==> config.mk <==
export PLATFORM = ihp-sg13g2
export DESIGN_NAME = alu_exec_sequencer
export DESIGN_NICKNAME = d
export VERILOG_FILES = /design/src/rtl/alu_ctrl_pkg.sv /design/src/rtl/cond_eval.sv /design/src/rtl/alu_exec_sequencer.sv
export SDC_FILE = /design/constraint.sdc
export NUM_CORES = 1
export LEC_CHECK = 0
export ABC_AREA = 1
export BUFFER_PORTS_ARGS = -buffer_cell sg13g2_buf_2
export CAP_MARGIN = 20
export CORE_ASPECT_RATIO = 0.8
export CORE_MARGIN = 35
export CORE_UTILIZATION = 40
export CTS_BUF_LIST = sg13g2_buf_16
export DETAILED_ROUTE_END_ITERATION = 10
export PLACE_DENSITY = 0.68
export SLEW_MARGIN = 30
export SYNTH_ARGS = -nofsm -noshare
export SYNTH_HDL_FRONTEND = slang
export SYNTH_SLANG_ARGS = --single-unit
==> constraint.sdc <==
create_clock -name clk -period 1.8 [get_ports clk]
set_input_delay 0 -clock clk [delete_from_list [all_inputs] [get_ports clk]]
set_output_delay 0 -clock clk [all_outputs]
set_load 0.02 [all_outputs]
==> src/rtl/alu_ctrl_pkg.sv <==
// Shared types and constants for the ALU execution sequencer.
// States, condition codes and flag bit positions.
package alu_ctrl_pkg;

   typedef enum logic [1:0] {
      S_IDLE,
      S_EXEC,
      S_COMMIT,
      S_RESP
   } state_e;

   localparam logic [3:0] CC_AL = 4'd0;
   localparam logic [3:0] CC_EQ = 4'd1;
   localparam logic [3:0] CC_NE = 4'd2;
   localparam logic [3:0] CC_CS = 4'd3;
   localparam logic [3:0] CC_CC = 4'd4;
   localparam logic [3:0] CC_MI = 4'd5;
   localparam logic [3:0] CC_PL = 4'd6;
   localparam logic [3:0] CC_VS = 4'd7;
   localparam logic [3:0] CC_VC = 4'd8;
   localparam logic [3:0] CC_HI = 4'd9;
   localparam logic [3:0] CC_LS = 4'd10;
   localparam logic [3:0] CC_GE = 4'd11;
   localparam logic [3:0] CC_LT = 4'd12;
   localparam logic [3:0] CC_GT = 4'd13;
   localparam logic [3:0] CC_LE = 4'd14;
   localparam logic [3:0] CC_NV = 4'd15;

   localparam int FLAG_C  = 0;
   localparam int FLAG_N  = 1;
   localparam int FLAG_Z  = 2;
   localparam int FLAG_OV = 3;

endpackage

==> src/rtl/cond_eval.sv <==
// Condition-code evaluator: decides whether an op executes
// given the current flag register contents.
module cond_eval
   import alu_ctrl_pkg::*;
(
   input  logic [3:0] flags,
   input  logic [3:0] cond,
   output logic       pass
);

   logic c, n, z, v;

   always_comb begin
      c    = flags[FLAG_C];
      n    = flags[FLAG_N];
      z    = flags[FLAG_Z];
      v    = flags[FLAG_OV];
      pass = 1'b0;
      unique case (cond)
         CC_AL: pass = 1'b1;
         CC_EQ: pass = z;
         CC_NE: pass = !z;
         CC_CS: pass = c;
         CC_CC: pass = !c;
         CC_MI: pass = n;
         CC_PL: pass = !n;
         CC_VS: pass = v;
         CC_VC: pass = !v;
         CC_HI: pass = c && !z;
         CC_LS: pass = !c || z;
         CC_GE: pass = (n == v);
         CC_LT: pass = (n != v);
         CC_GT: pass = !z && (n == v);
         CC_LE: pass = z || (n != v);
         CC_NV: pass = 1'b0;
      endcase
   end

endmodule

==> src/rtl/alu_exec_sequencer.sv <==
// Two-requester sequencer for a shared ALU and flag register.
// One transaction in flight: arbitrate, check cond, execute, commit, respond.
module alu_exec_sequencer
   import alu_ctrl_pkg::*;
#(
   parameter int WIDTH   = 8,
   parameter int OPW     = 4,
   parameter int ALU_LAT = 1
) (
   input  logic               clk,
   input  logic               rst_n,
   input  logic [1:0]         req_valid,
   output logic [1:0]         req_ready,
   input  logic [2*OPW-1:0]   req_op,
   input  logic [2*WIDTH-1:0] req_a,
   input  logic [2*WIDTH-1:0] req_b,
   input  logic [7:0]         req_cond,
   input  logic [1:0]         req_setf,
   output logic [OPW-1:0]     alu_op,
   output logic [WIDTH-1:0]   alu_a,
   output logic [WIDTH-1:0]   alu_b,
   input  logic [WIDTH-1:0]   alu_result,
   input  logic [3:0]         flags_in,
   output logic               flag_execute,
   output logic               rsp_valid,
   input  logic               rsp_ready,
   output logic               rsp_id,
   output logic [WIDTH-1:0]   rsp_result,
   output logic               rsp_skipped
);

   state_e           state_q, state_d;
   logic [2:0]       cnt_q, cnt_d;
   logic             last_q, last_d;
   logic             id_q, id_d;
   logic             setf_q, setf_d;
   logic [OPW-1:0]   alu_op_q, alu_op_d;
   logic [WIDTH-1:0] alu_a_q, alu_a_d;
   logic [WIDTH-1:0] alu_b_q, alu_b_d;
   logic [WIDTH-1:0] res_q, res_d;
   logic             skip_q, skip_d;

   logic             win;
   logic [OPW-1:0]   sel_op;
   logic [WIDTH-1:0] sel_a, sel_b;
   logic [3:0]       sel_cond;
   logic             sel_setf;
   logic             cond_pass;

   // On a tie the requester that did not win last time is served
   always_comb begin
      if (req_valid == 2'b11) win = ~last_q;
      else                    win = req_valid[1];
      sel_op   = win ? req_op[OPW +: OPW]     : req_op[0 +: OPW];
      sel_a    = win ? req_a[WIDTH +: WIDTH]  : req_a[0 +: WIDTH];
      sel_b    = win ? req_b[WIDTH +: WIDTH]  : req_b[0 +: WIDTH];
      sel_cond = win ? req_cond[7:4]          : req_cond[3:0];
      sel_setf = win ? req_setf[1]            : req_setf[0];
   end

   cond_eval u_cond (
      .flags (flags_in),
      .cond  (sel_cond),
      .pass  (cond_pass)
   );

   always_comb begin
      state_d      = state_q;
      cnt_d        = cnt_q;
      last_d       = last_q;
      id_d         = id_q;
      setf_d       = setf_q;
      alu_op_d     = alu_op_q;
      alu_a_d      = alu_a_q;
      alu_b_d      = alu_b_q;
      res_d        = res_q;
      skip_d       = skip_q;
      req_ready    = 2'b00;
      flag_execute = 1'b0;
      rsp_valid    = 1'b0;
      unique case (state_q)
         S_IDLE: begin
            if (rst_n && (req_valid != 2'b00)) begin
               req_ready = win ? 2'b10 : 2'b01;
               last_d    = win;
               id_d      = win;
               setf_d    = sel_setf;
               if (cond_pass) begin
                  alu_op_d = sel_op;
                  alu_a_d  = sel_a;
                  alu_b_d  = sel_b;
                  cnt_d    = 3'(ALU_LAT);
                  state_d  = S_EXEC;
               end else begin
                  res_d   = '0;
                  skip_d  = 1'b1;
                  state_d = S_RESP;
               end
            end
         end
         S_EXEC: begin
            if (cnt_q == 3'd0) state_d = S_COMMIT;
            else               cnt_d   = cnt_q - 3'd1;
         end
         S_COMMIT: begin
            res_d        = alu_result;
            skip_d       = 1'b0;
            flag_execute = setf_q;
            state_d      = S_RESP;
         end
         S_RESP: begin
            rsp_valid = 1'b1;
            if (rsp_ready) state_d = S_IDLE;
         end
         default: state_d = S_IDLE;
      endcase
   end

   always_ff @(posedge clk or negedge rst_n) begin
      if (!rst_n) begin
         state_q  <= S_IDLE;
         cnt_q    <= 3'd0;
         last_q   <= 1'b1;
         id_q     <= 1'b0;
         setf_q   <= 1'b0;
         alu_op_q <= '0;
         alu_a_q  <= '0;
         alu_b_q  <= '0;
         res_q    <= '0;
         skip_q   <= 1'b0;
      end else begin
         state_q  <= state_d;
         cnt_q    <= cnt_d;
         last_q   <= last_d;
         id_q     <= id_d;
         setf_q   <= setf_d;
         alu_op_q <= alu_op_d;
         alu_a_q  <= alu_a_d;
         alu_b_q  <= alu_b_d;
         res_q    <= res_d;
         skip_q   <= skip_d;
      end
   end

   assign alu_op      = alu_op_q;
   assign alu_a       = alu_a_q;
   assign alu_b       = alu_b_q;
   assign rsp_id      = id_q;
   assign rsp_result  = res_q;
   assign rsp_skipped = skip_q;

endmodule
# Word level (Yosys, flattened, before mapping)
# Index checks and enable logic that the tools add are counted.
[totals] regBits=37 inputBits=67 out_inout_bits=34 word_cells=86
[op_classes] add_sub_neg=1 n_eq_ne=27 muxes=27 bitwise_logic=1 reduce_logical=20
[ops] op="equality test 4 bit, second input constant" n=8
[ops] op="two-way mux 8 bit" n=4
[ops] op="equality test 4 x 3 -> 1 bit, second input constant" n=4
[ops] op="one-hot mux 1 bit (16 select lines)" n=1
[ops] op="one-hot mux 8 bit (2 select lines)" n=1
[ops] op="two-way mux 2 bit" n=7
[ops] op="!= test 2 bit, second input constant" n=6
[ops] op="two-way mux 3 bit" n=3
[ops] op="AND reduction 3 bit" n=3
[ops] op="equality test 4 x 2 -> 1 bit, second input constant" n=2
[ops] op="two-way mux 4 bit" n=2
[ops] op="one-hot mux 2 bit (4 select lines)" n=1
[ops] op="equality test 2 bit, second input constant" n=3
[ops] op="two-way mux 1 bit" n=6
[ops] op="one-hot mux 3 bit (2 select lines)" n=1
[ops] op="nonzero test 2 bit" n=3
[ops] op="equality test 4 x 1 -> 1 bit, second input constant" n=1
[ops] op="zero test 1 bit" n=4
[ops] op="zero test 4 bit" n=1
[ops] op="AND reduction 4 bit" n=1
[ops] op="logical AND 1 bit" n=3
[ops] op="zero test 3 bit" n=1
[ops] op="subtractor 3 x 1 -> 3 bit, second input constant" n=1
[ops] op="equality test 2 x 1 -> 1 bit, second input constant" n=1
[ops] op="7 further kinds" n=8

# Longest topological paths before layout
# Gate-level depths: netlist of the first run.
[logic_depth] ltp_word=8 mapped_depth=18 ltp_nobuf=16

# By module
# A second synthesis of the first run with hierarchy kept.
[hier_totals] hier_cells=256 area_unflattened_um2=3777.6
[modules_own_cells] mod="alu_exec_sequencer" n_inst=1 cells_each=214 area_per_inst_um2=3429.2 seq_area_each_um2=1812.6
[modules_own_cells] mod="cond_eval" n_inst=1 cells_each=42 area_per_inst_um2=348.4 seq_area_each_um2=0.0

# Least setup slack after synthesis of the first run
# Ideal clock, no wire load.
[synth_timing] kind="flip-flop to flip-flop" startpoint="register last_q" endpoint="register alu_a_q[0], in the netlist alu_a[0]" arrival_time_ns=1.132 slack_ns=0.541 path_stages_with_launch=18 period_less_slack_ns=1.259 cell_sequence="dfrbpq_1 inv_2 nand2_2 nand2_2 buf_4 nand2_2 nand2_2 nor2_2 nor2_1 nor2_1 nand2_1 nand2_1 nand2_2 nand2_2 nand2b_2 buf_8 buf_8 o21ai_1"
[synth_via] elab_chain_len=6 word_cells_on_any_way=22 cone_classes="eq/ne: 15; mux: 4; bitwise: 1; reduce/logical: 2"
[synth_lines] item="from (decl)" line="alu_exec_sequencer.sv:34" source="logic last_q, last_d;"
[synth_lines] item="from (signal assigned)" line="alu_exec_sequencer.sv:134" source="last_q <= last_d;"
[synth_lines] item="inverter 1 bit *" line="alu_exec_sequencer.sv:52" source="if (req_valid == 2'b11) win = ~last_q;"
[synth_lines] item="two-way mux 1 bit *" line="alu_exec_sequencer.sv:52"
[synth_lines] item="two-way mux 4 bit" line="alu_exec_sequencer.sv:57" source="sel_cond = win ? req_cond[7:4] : req_cond[3:0];"
[synth_lines] item="equality test 4 bit (tied with other cells)" line="cond_eval.sv:19" source="unique case (cond)"
[synth_lines] item="one-hot mux 1 bit (16 select lines)" line="cond_eval.sv:19"
[synth_lines] item="AND reduction 3 bit (no line)"
[synth_lines] item="to (signal assigned)" line="alu_exec_sequencer.sv:138" source="alu_a_q <= alu_a_d;"
[synth_lines] item="to (decl)" line="alu_exec_sequencer.sv:38" source="logic [WIDTH-1:0] alu_a_q, alu_a_d;"
# Mark *: on every way between the ends. The rest lies on a longest branch, timed or not.
# A chain may end at the register's enable or synchronous reset.

# Final worst setup path of the first run
[layout_timing] startpoint="register last_q" endpoint="register alu_a_q[4], in the netlist alu_a[4]"
# Same word-level chain as after synthesis.

==> reports/qor.yml, run 1 <==
power_and_ir_drop:
  p_int_uw: 2790
  power_density_nw_per_um2: 753
  power_frac_comb_pct: 29.1
  swShare_pct: 28.2
  p_sw_uw: 1100
  p_leak_uw: 0.271
  p_seq_share_pct: 45.1
  max-vdd-ir-drop_mv: 7.78
  p_clk_share_pct: 25.8
place:
  gp_congestion: 0.582
  dpl.hpwl_um: 9210
  port_buffers: 100
sta:
  fin_setup_tns_ps: 0
  fmax_ghz: 0.630
  worst_clock_skew_ps: 2.11
  finalCriticalPeriod_ps: 1590
  drv_fanout: 0
  fin_crit_sh_pct: 88.1
  rsz0062_at_grt: "false"
  worstMarginPinSlew_ps: 227
  slew_viol_final: 0
  setup_violations: 0
  slew_headroom_pct: 91.0
  timing.final.hold_violations: 0
global_route:
  grt_pass1_vias: 2205
  grt_pass1_wl_um: 15200
  grt_max_degree: 9
  grt.total_usage_pct: 5.05
  antenna_found_initial: 0
  grt-ovfl-total: 0
synthesis:
  synth.yosys.seq_area_share_pct: 48.0
  syn_area_per_cell_um2: 14.4
  synth.cell_area_um2: 3780
  syn_nets: 329
  syn_inst: 262
  synth_seq_cells: 37
  yosysWarningCount: 1
  ys_types: 24
clock_tree:
  cts.clk_slew.worst_paths_ps: 20
  clock_sinks: 37
  clk_latency_ps: 160
  numCtsBuffers: 9
  ctsResizeCount: 0
  cts_root_buffer: "buf_16"
  cts_max_level: 3
  cts_tree: "done"
  ctsLongestPathBuffers: 2
floorplanning:
  die_x_um: 179
  rows: 22
  start_util_pct: 41.9
  core_um2: 9020
  ios: 101
  taps: 0
  die_h_um: 157
  fp.dieArea_um2: 28000
worst_setup_path:
  cpMaxStageDelayCell: "dfrbpq_1"
  crit_type: "reg2reg"
  path_common_cell: "nand2_2"
  reg2reg_slack_ps: 210
  cp_data_required_time_ps: 1830
  cpPeakStageDelay_ps: 180
  arrival_ps: 1620
  path_max_fanout: 8
  start_kind: "flop"
  critPathCaptureType: "flop"
  path_cells: "inv_2 > nand2_2 > nand2_2 > nand2_1 > nand2_2 > inv_1 > nor2_2 > nor2_1 > nor2_1 > nand2_1 > nand2_1 > nand2_2 > nand2_2 > nand2b_2 > buf_2 > buf_1 > nand2_1 > o21ai_1"
  r2r_cells: 18
hold_path:
  min_path_cells: 3
  hold_class: "in2reg"
run_status:
  outcome: "completed"
layout:
  drive_gt1_share_pct: 31.5
  fin_nets: 456
  layout.core_utilization_pct: 57.3
  synthToLayoutAreaGrowth_pct: 36.7
  antenna_cells: 0
routing:
  first_pass_iters: 4
  routedWlPerCell_um: 27.7
  vias: 2083
  drtIter0Drc: 118
  drcViolationCount: 0
  ant_nets: 0
  routed_via_density: 5.34
  drt-total-wl_um: 10800
run:
  max_cap_viol_count: 0
-- registers in the layout, summed over array words and instances, names as in the netlist --
name / flops
alu_a: 8
alu_b: 8
rsp_result: 8
alu_op: 4
cnt_q: 3
state_q: 2
last_q: 1
rsp_id: 1
rsp_skipped: 1
setf_q: 1
-- power groups by stage --
stage / sequential, uW / combinational (uW) / clock [uW]
2_1_floorplan: 1890 / 532 / 0
3_3_place_gp: 1740 / 1130 / 0
3_5_place_dp: 1760 / 1150 / 0
4_1_cts: 1760 / 1150 / 1020
5_1_grt: 1780 / 1260 / 1050
6_report: 1750 / 1130 / 1000
-- what timing repair did --
action | CTS | global route
hold buffers | 3 | 0
hold endpoints to repair | 3 | 0
setup buffers | 0 | 0
-- cell type report --
class | instances | area (um2)
sequential | 37 | 1810
timing repair buffer | 127 | 1130
inverter | 19 | 107
multi-input combinational | 195 | 1690
clock inverter | 3 | 16.3
fill | 541 | 3860
clock buffer | 9 | 408
-- cells by family after synthesis --
family | share of synthesized area [%]
AO/OA/AOI/OAI | 14.1
XOR/XNOR | 1.54
buffers and inverters | 7.35
flip-flops | 48.0
AND/OR/NAND/NOR | 29.0
-- Yosys cell counts (all sizes together) --
cell	count	area share, %
nor3	3	0.72
o21ai	43	10
buf	11	4.5
dfrbpq	37	48
a221oi	1	0.38
xnor2	3	1.2
nand3	19	4.6
xor2	1	0.38
inv	19	2.8
nand2	68	14
a21o	1	0.34
a22oi	1	0.29
nand2b	25	6.1
nor2	18	3.6
a21oi	11	2.8
nor2b	1	0.24
-- stage by stage --
step / total power [uW] / cell area [um2] / setup slack, ps / hold WS (ps) / cells
after floorplan: 2430 / 3780 / 541 / 97.0 / 262
after global placement: 2870 / 4690 / 325 / 169 / 375
after detailed placement: 2910 / 4690 / 202 / 170 / 375
after CTS: 3930 / 5170 / 200 / 0.666 / 390
after global routing: 4080 / 5170 / 14.8 / 9.19 / 390
final: 3890 / 5170 / 214 / 12.2 / 390
-- layer usage --
metal,wire length [um],share of wire (%),global-route usage [%],up-vias
Metal1,-,-,-,1132
Metal2,5760,53,11.9,934
Metal3,4950,46,8.62,15
Metal4,86,0.80,0,2
Metal5,10,0.093,0,-
-- worst paths after layout --
check	startpoint	end
min in group asynchronous	rst_n	cnt_q[2]
min	alu_result[6]	rsp_result[6]
max	last_q	alu_a[4]
max reg2reg	last_q	alu_a[4]
min reg2reg	rsp_result[6]	rsp_result[6]
max in group asynchronous	rst_n	alu_b[7]
-- critical path, delay by kind of cell, from the launching register on --
| family | cells | cell delay [ps] |
|---|---|---|
| simple gates | 13 | 800 |
| buf+inv | 4 | 440 |
| flops | 1 | 180 |
| compound gates | 1 | 50 |
-- layout by cell type (no fill, tap or decap) --
cell and count:
nand2_1 60, dfrbpq_1 37, a21o_1 1, a21oi_1 10
o21ai_1 43, nor2_2 1, nand3_1 19, nor3_1 3
a22oi_1 1, inv_2 2, buf_16 9, xor2_1 1
inv_1 20, nand2b_1 24, xnor2_1 3, nor2_1 17
nor2b_1 1, nand2b_2 1, buf_2 101, a21oi_2 1
nand2_2 8, a221oi_1 1, buf_1 23, dlygate4sd3_1 3
Power figures use the tool's default switching activity.
==> inputs of run 2 (changes only) <==
--- a/config.mk
+++ b/config.mk
@@ -8,13 +8,15 @@
 export ABC_AREA = 1
 export BUFFER_PORTS_ARGS = -buffer_cell sg13g2_buf_2
 export CAP_MARGIN = 20
-export CORE_ASPECT_RATIO = 0.8
+export CORE_ASPECT_RATIO = 1.1
 export CORE_MARGIN = 35
 export CORE_UTILIZATION = 40
 export CTS_BUF_LIST = sg13g2_buf_16
 export DETAILED_ROUTE_END_ITERATION = 10
 export PLACE_DENSITY = 0.68
+export REMOVE_ABC_BUFFERS = 1
 export SLEW_MARGIN = 30
 export SYNTH_ARGS = -nofsm -noshare
 export SYNTH_HDL_FRONTEND = slang
 export SYNTH_SLANG_ARGS = --single-unit
+export TNS_END_PERCENT = 1
==> run 2 against run 1 <==
Core utilization down 0.96 points. Sequential share of layout area up 0.27 points. Power down 0.84%. Cell area down 0.77%. Fmax up 1.1%. Worst setup slack better by 18 ps. Wire length down 3.9%. Count of clock-buffer cells in the layout unchanged. Register-to-register slack better by 20 ps. Hold slack worse by 3.0 ps. First-iteration DRC count down 9.3%. Global-route usage down 0.091 points. Critical endpoint unchanged. Largest power group unchanged.
==> reports/qor.yml, run 2 (same netlist as run 1, synthesis figures left out) <==
clock_tree:
  clock_sinks: 37  # unchanged
  clk_latency_ps: 160  # about the same
  cts.clk_slew.worst_paths_ps: 20  # about the same
  cts_tree: "done"  # unchanged
  ctsResizeCount: 0  # unchanged
  cts_max_level: 3  # unchanged
  cts_root_buffer: "buf_16"  # unchanged
  ctsLongestPathBuffers: 2  # unchanged
  numCtsBuffers: 9  # unchanged
routing:
  ant_nets: 0  # unchanged
  routed_via_density: 5.30  # was 5.34
  vias: 2045  # was 2,083
  routedWlPerCell_um: 26.9  # was 27.7 um
  drtIter0Drc: 107  # was 118
  first_pass_iters: 4  # unchanged
  drcViolationCount: 0  # unchanged
  drt-total-wl_um: 10400  # was 10,800 um
layout:
  fin_nets: 452  # was 456
  fin_area_um2: 5130  # was 5170 um2
  synthToLayoutAreaGrowth_pct: 35.6  # was 36.7%
  drive_gt1_share_pct: 31.6  # was 31.5%
  layout_commonest_cell: "buf_2"  # unchanged
  fill_cells: 506  # was 541
  antenna_cells: 0  # unchanged
  layout_common_cells: "100 x buf_2, 60 x nand2_1, 43 x o21ai_1"  # was 101 x buf_2, 60 x nand2_1, 43 x o21ai_1
worst_setup_path:
  path_max_fanout: 8  # unchanged
  start_kind: "flop"  # unchanged
  crit_type: "reg2reg"  # unchanged
  critPathCaptureType: "flop"  # unchanged
  reg2reg_from: "last_q"  # unchanged
  timing.critical_path.to: "alu_a[4]"  # unchanged
  reg2reg_slack_ps: 230  # was 210 ps
  reg2reg_to: "alu_a[4]"  # unchanged
  r2r_cells: 18  # unchanged
  cp_data_required_time_ps: 1830  # about the same
  arrival_ps: 1600  # was 1620 ps
  cp-startpoint: "last_q"  # unchanged
floorplanning:
  rows: 26  # was 22
  fp.dieArea_um2: 28000  # about the same
  core_um2: 9100  # was 9020 um2
  die_x_um: 163  # was 179 um
  taps: 0  # unchanged
  die_h_um: 172  # was 157 um
  ios: 101  # unchanged
  start_util_pct: 41.5  # was 41.9%
run_status:
  outcome: "completed"  # unchanged
sta:
  slew_viol_final: 0  # unchanged
  slew_headroom_pct: 89.9  # was 91.0%
  finalCriticalPeriod_ps: 1570  # was 1590 ps
  fmax_ghz: 0.638  # was 0.630 GHz
  worstMarginPinSlew_ps: 253  # was 227 ps
  setup_violations: 0  # unchanged
  fin_setup_tns_ps: 0  # unchanged
  drv_fanout: 0  # unchanged
  worst_clock_skew_ps: 1.40  # was 2.11 ps
  rsz0062_at_grt: "false"  # unchanged
  timing.final.hold_violations: 0  # unchanged
  fin_crit_sh_pct: 87.1  # was 88.1%
  setup_slack_ps: 231  # was 214 ps
global_route:
  antenna_found_initial: 0  # unchanged
  grt_pass1_vias: 2020  # was 2,205
  grt_max_degree: 9  # unchanged
  grt_pass1_wl_um: 14600  # was 15,200 um
  grt-ovfl-total: 0  # unchanged
  grt.total_usage_pct: 4.96  # was 5.05%
place:
  dpl.hpwl_um: 8970  # was 9210 um
  gp_congestion: 0.564  # was 0.582
  place_area_um2: 4670  # was 4690 um2
  pre_cts_ws_ps: 244  # was 202 ps
  port_buffers: 100  # unchanged
power_and_ir_drop:
  max-vdd-ir-drop_mv: 5.64  # was 7.78 mV
  p_leak_uw: 0.286  # was 0.271 uW
  power_density_nw_per_um2: 752  # was 753 nW/um2
hold_path:
  hold_class: "in2reg"  # unchanged
run:
  max_cap_viol_count: 0  # unchanged
## run 2: changes by cell type in the layout (fill, tap and decap cells not counted)
cell / before / now
buf_2: 101 / 100
dlygate4sd3_1: 3 / 2
buf_1: 23 / 21
## run 2: critical path, cell delays in order, from the launching register on
cell and delay (ps):
dfrbpq_1 180, inv_2 40, nand2_2 50, nand2_2 120
nand2_1 70, nand2_2 100, inv_1 90, nor2_2 50
nor2_1 60, nor2_1 40, nand2_1 40, nand2_1 60
nand2_2 50, nand2_2 60, nand2b_2 70, buf_1 100
buf_1 160, nand2_1 80, o21ai_1 40
## run 2: what timing repair did
action | CTS | global route
hold endpoints to repair | 2 | 0
setup buffers | 0 | 0
hold buffers | 2 | 0
## run 2: through the flow
stage / cells / hold slack, ps / util, % / power (uW)
6_report: 386 / 9.16 / 56.3 / 3860
5_1_grt: 386 / 3.26 / 56.3 / 4060
3_3_place_gp: 372 / 168 / 51.3 / 2870
3_5_place_dp: 372 / 170 / 51.3 / 2890
2_1_floorplan: 251 / 97.0 / - / 2380
4_1_cts: 386 / 0.730 / 56.3 / 3900
## run 2: where the power goes
| part | switching, uW | internal, uW | total (uW) |
|---|---|---|---|
| Combinational | 672 | 440 | 1110 |
| Clock | 270 | 730 | 1000 |
| Sequential | 124 | 1620 | 1740 |
| Total | 1070 | 2790 | 3860 |
## run 2: cell type report
type	instances	area [um2]	area share (%)
inverters	19	107	2.09
clock inverters	3	16.3	0.319
multi-input cells	195	1690	33.0
flip-flops and latches	37	1810	35.4
repair buffers	123	1090	21.3
clock buffers	9	408	7.96
## run 2: per-layer routing
metal | routed length, um | GRT usage (%) | up-vias
Metal4 | 74 | 0 | 0
Metal1 | - | - | 1124
Metal3 | 4460 | 7.53 | 20
Metal5 | 0 | 0 | -
Metal2 | 5840 | 12.9 | 901
## run 2: how the worst min path moves through the flow
stage / from / endpoint / slack, ps / cells past startpoint
2_1_floorplan: rst_n / alu_a[0] / 100 / 0
3_3_place_gp: alu_result[3] / rsp_result[3] / 170 / 3
3_5_place_dp: alu_result[2] / rsp_result[2] / 170 / 3
4_1_cts: alu_result[4] / rsp_result[4] / 0.7 / 3
5_1_grt: alu_result[4] / rsp_result[4] / 3 / 3
6_report: alu_result[4] / rsp_result[4] / 9 / 3
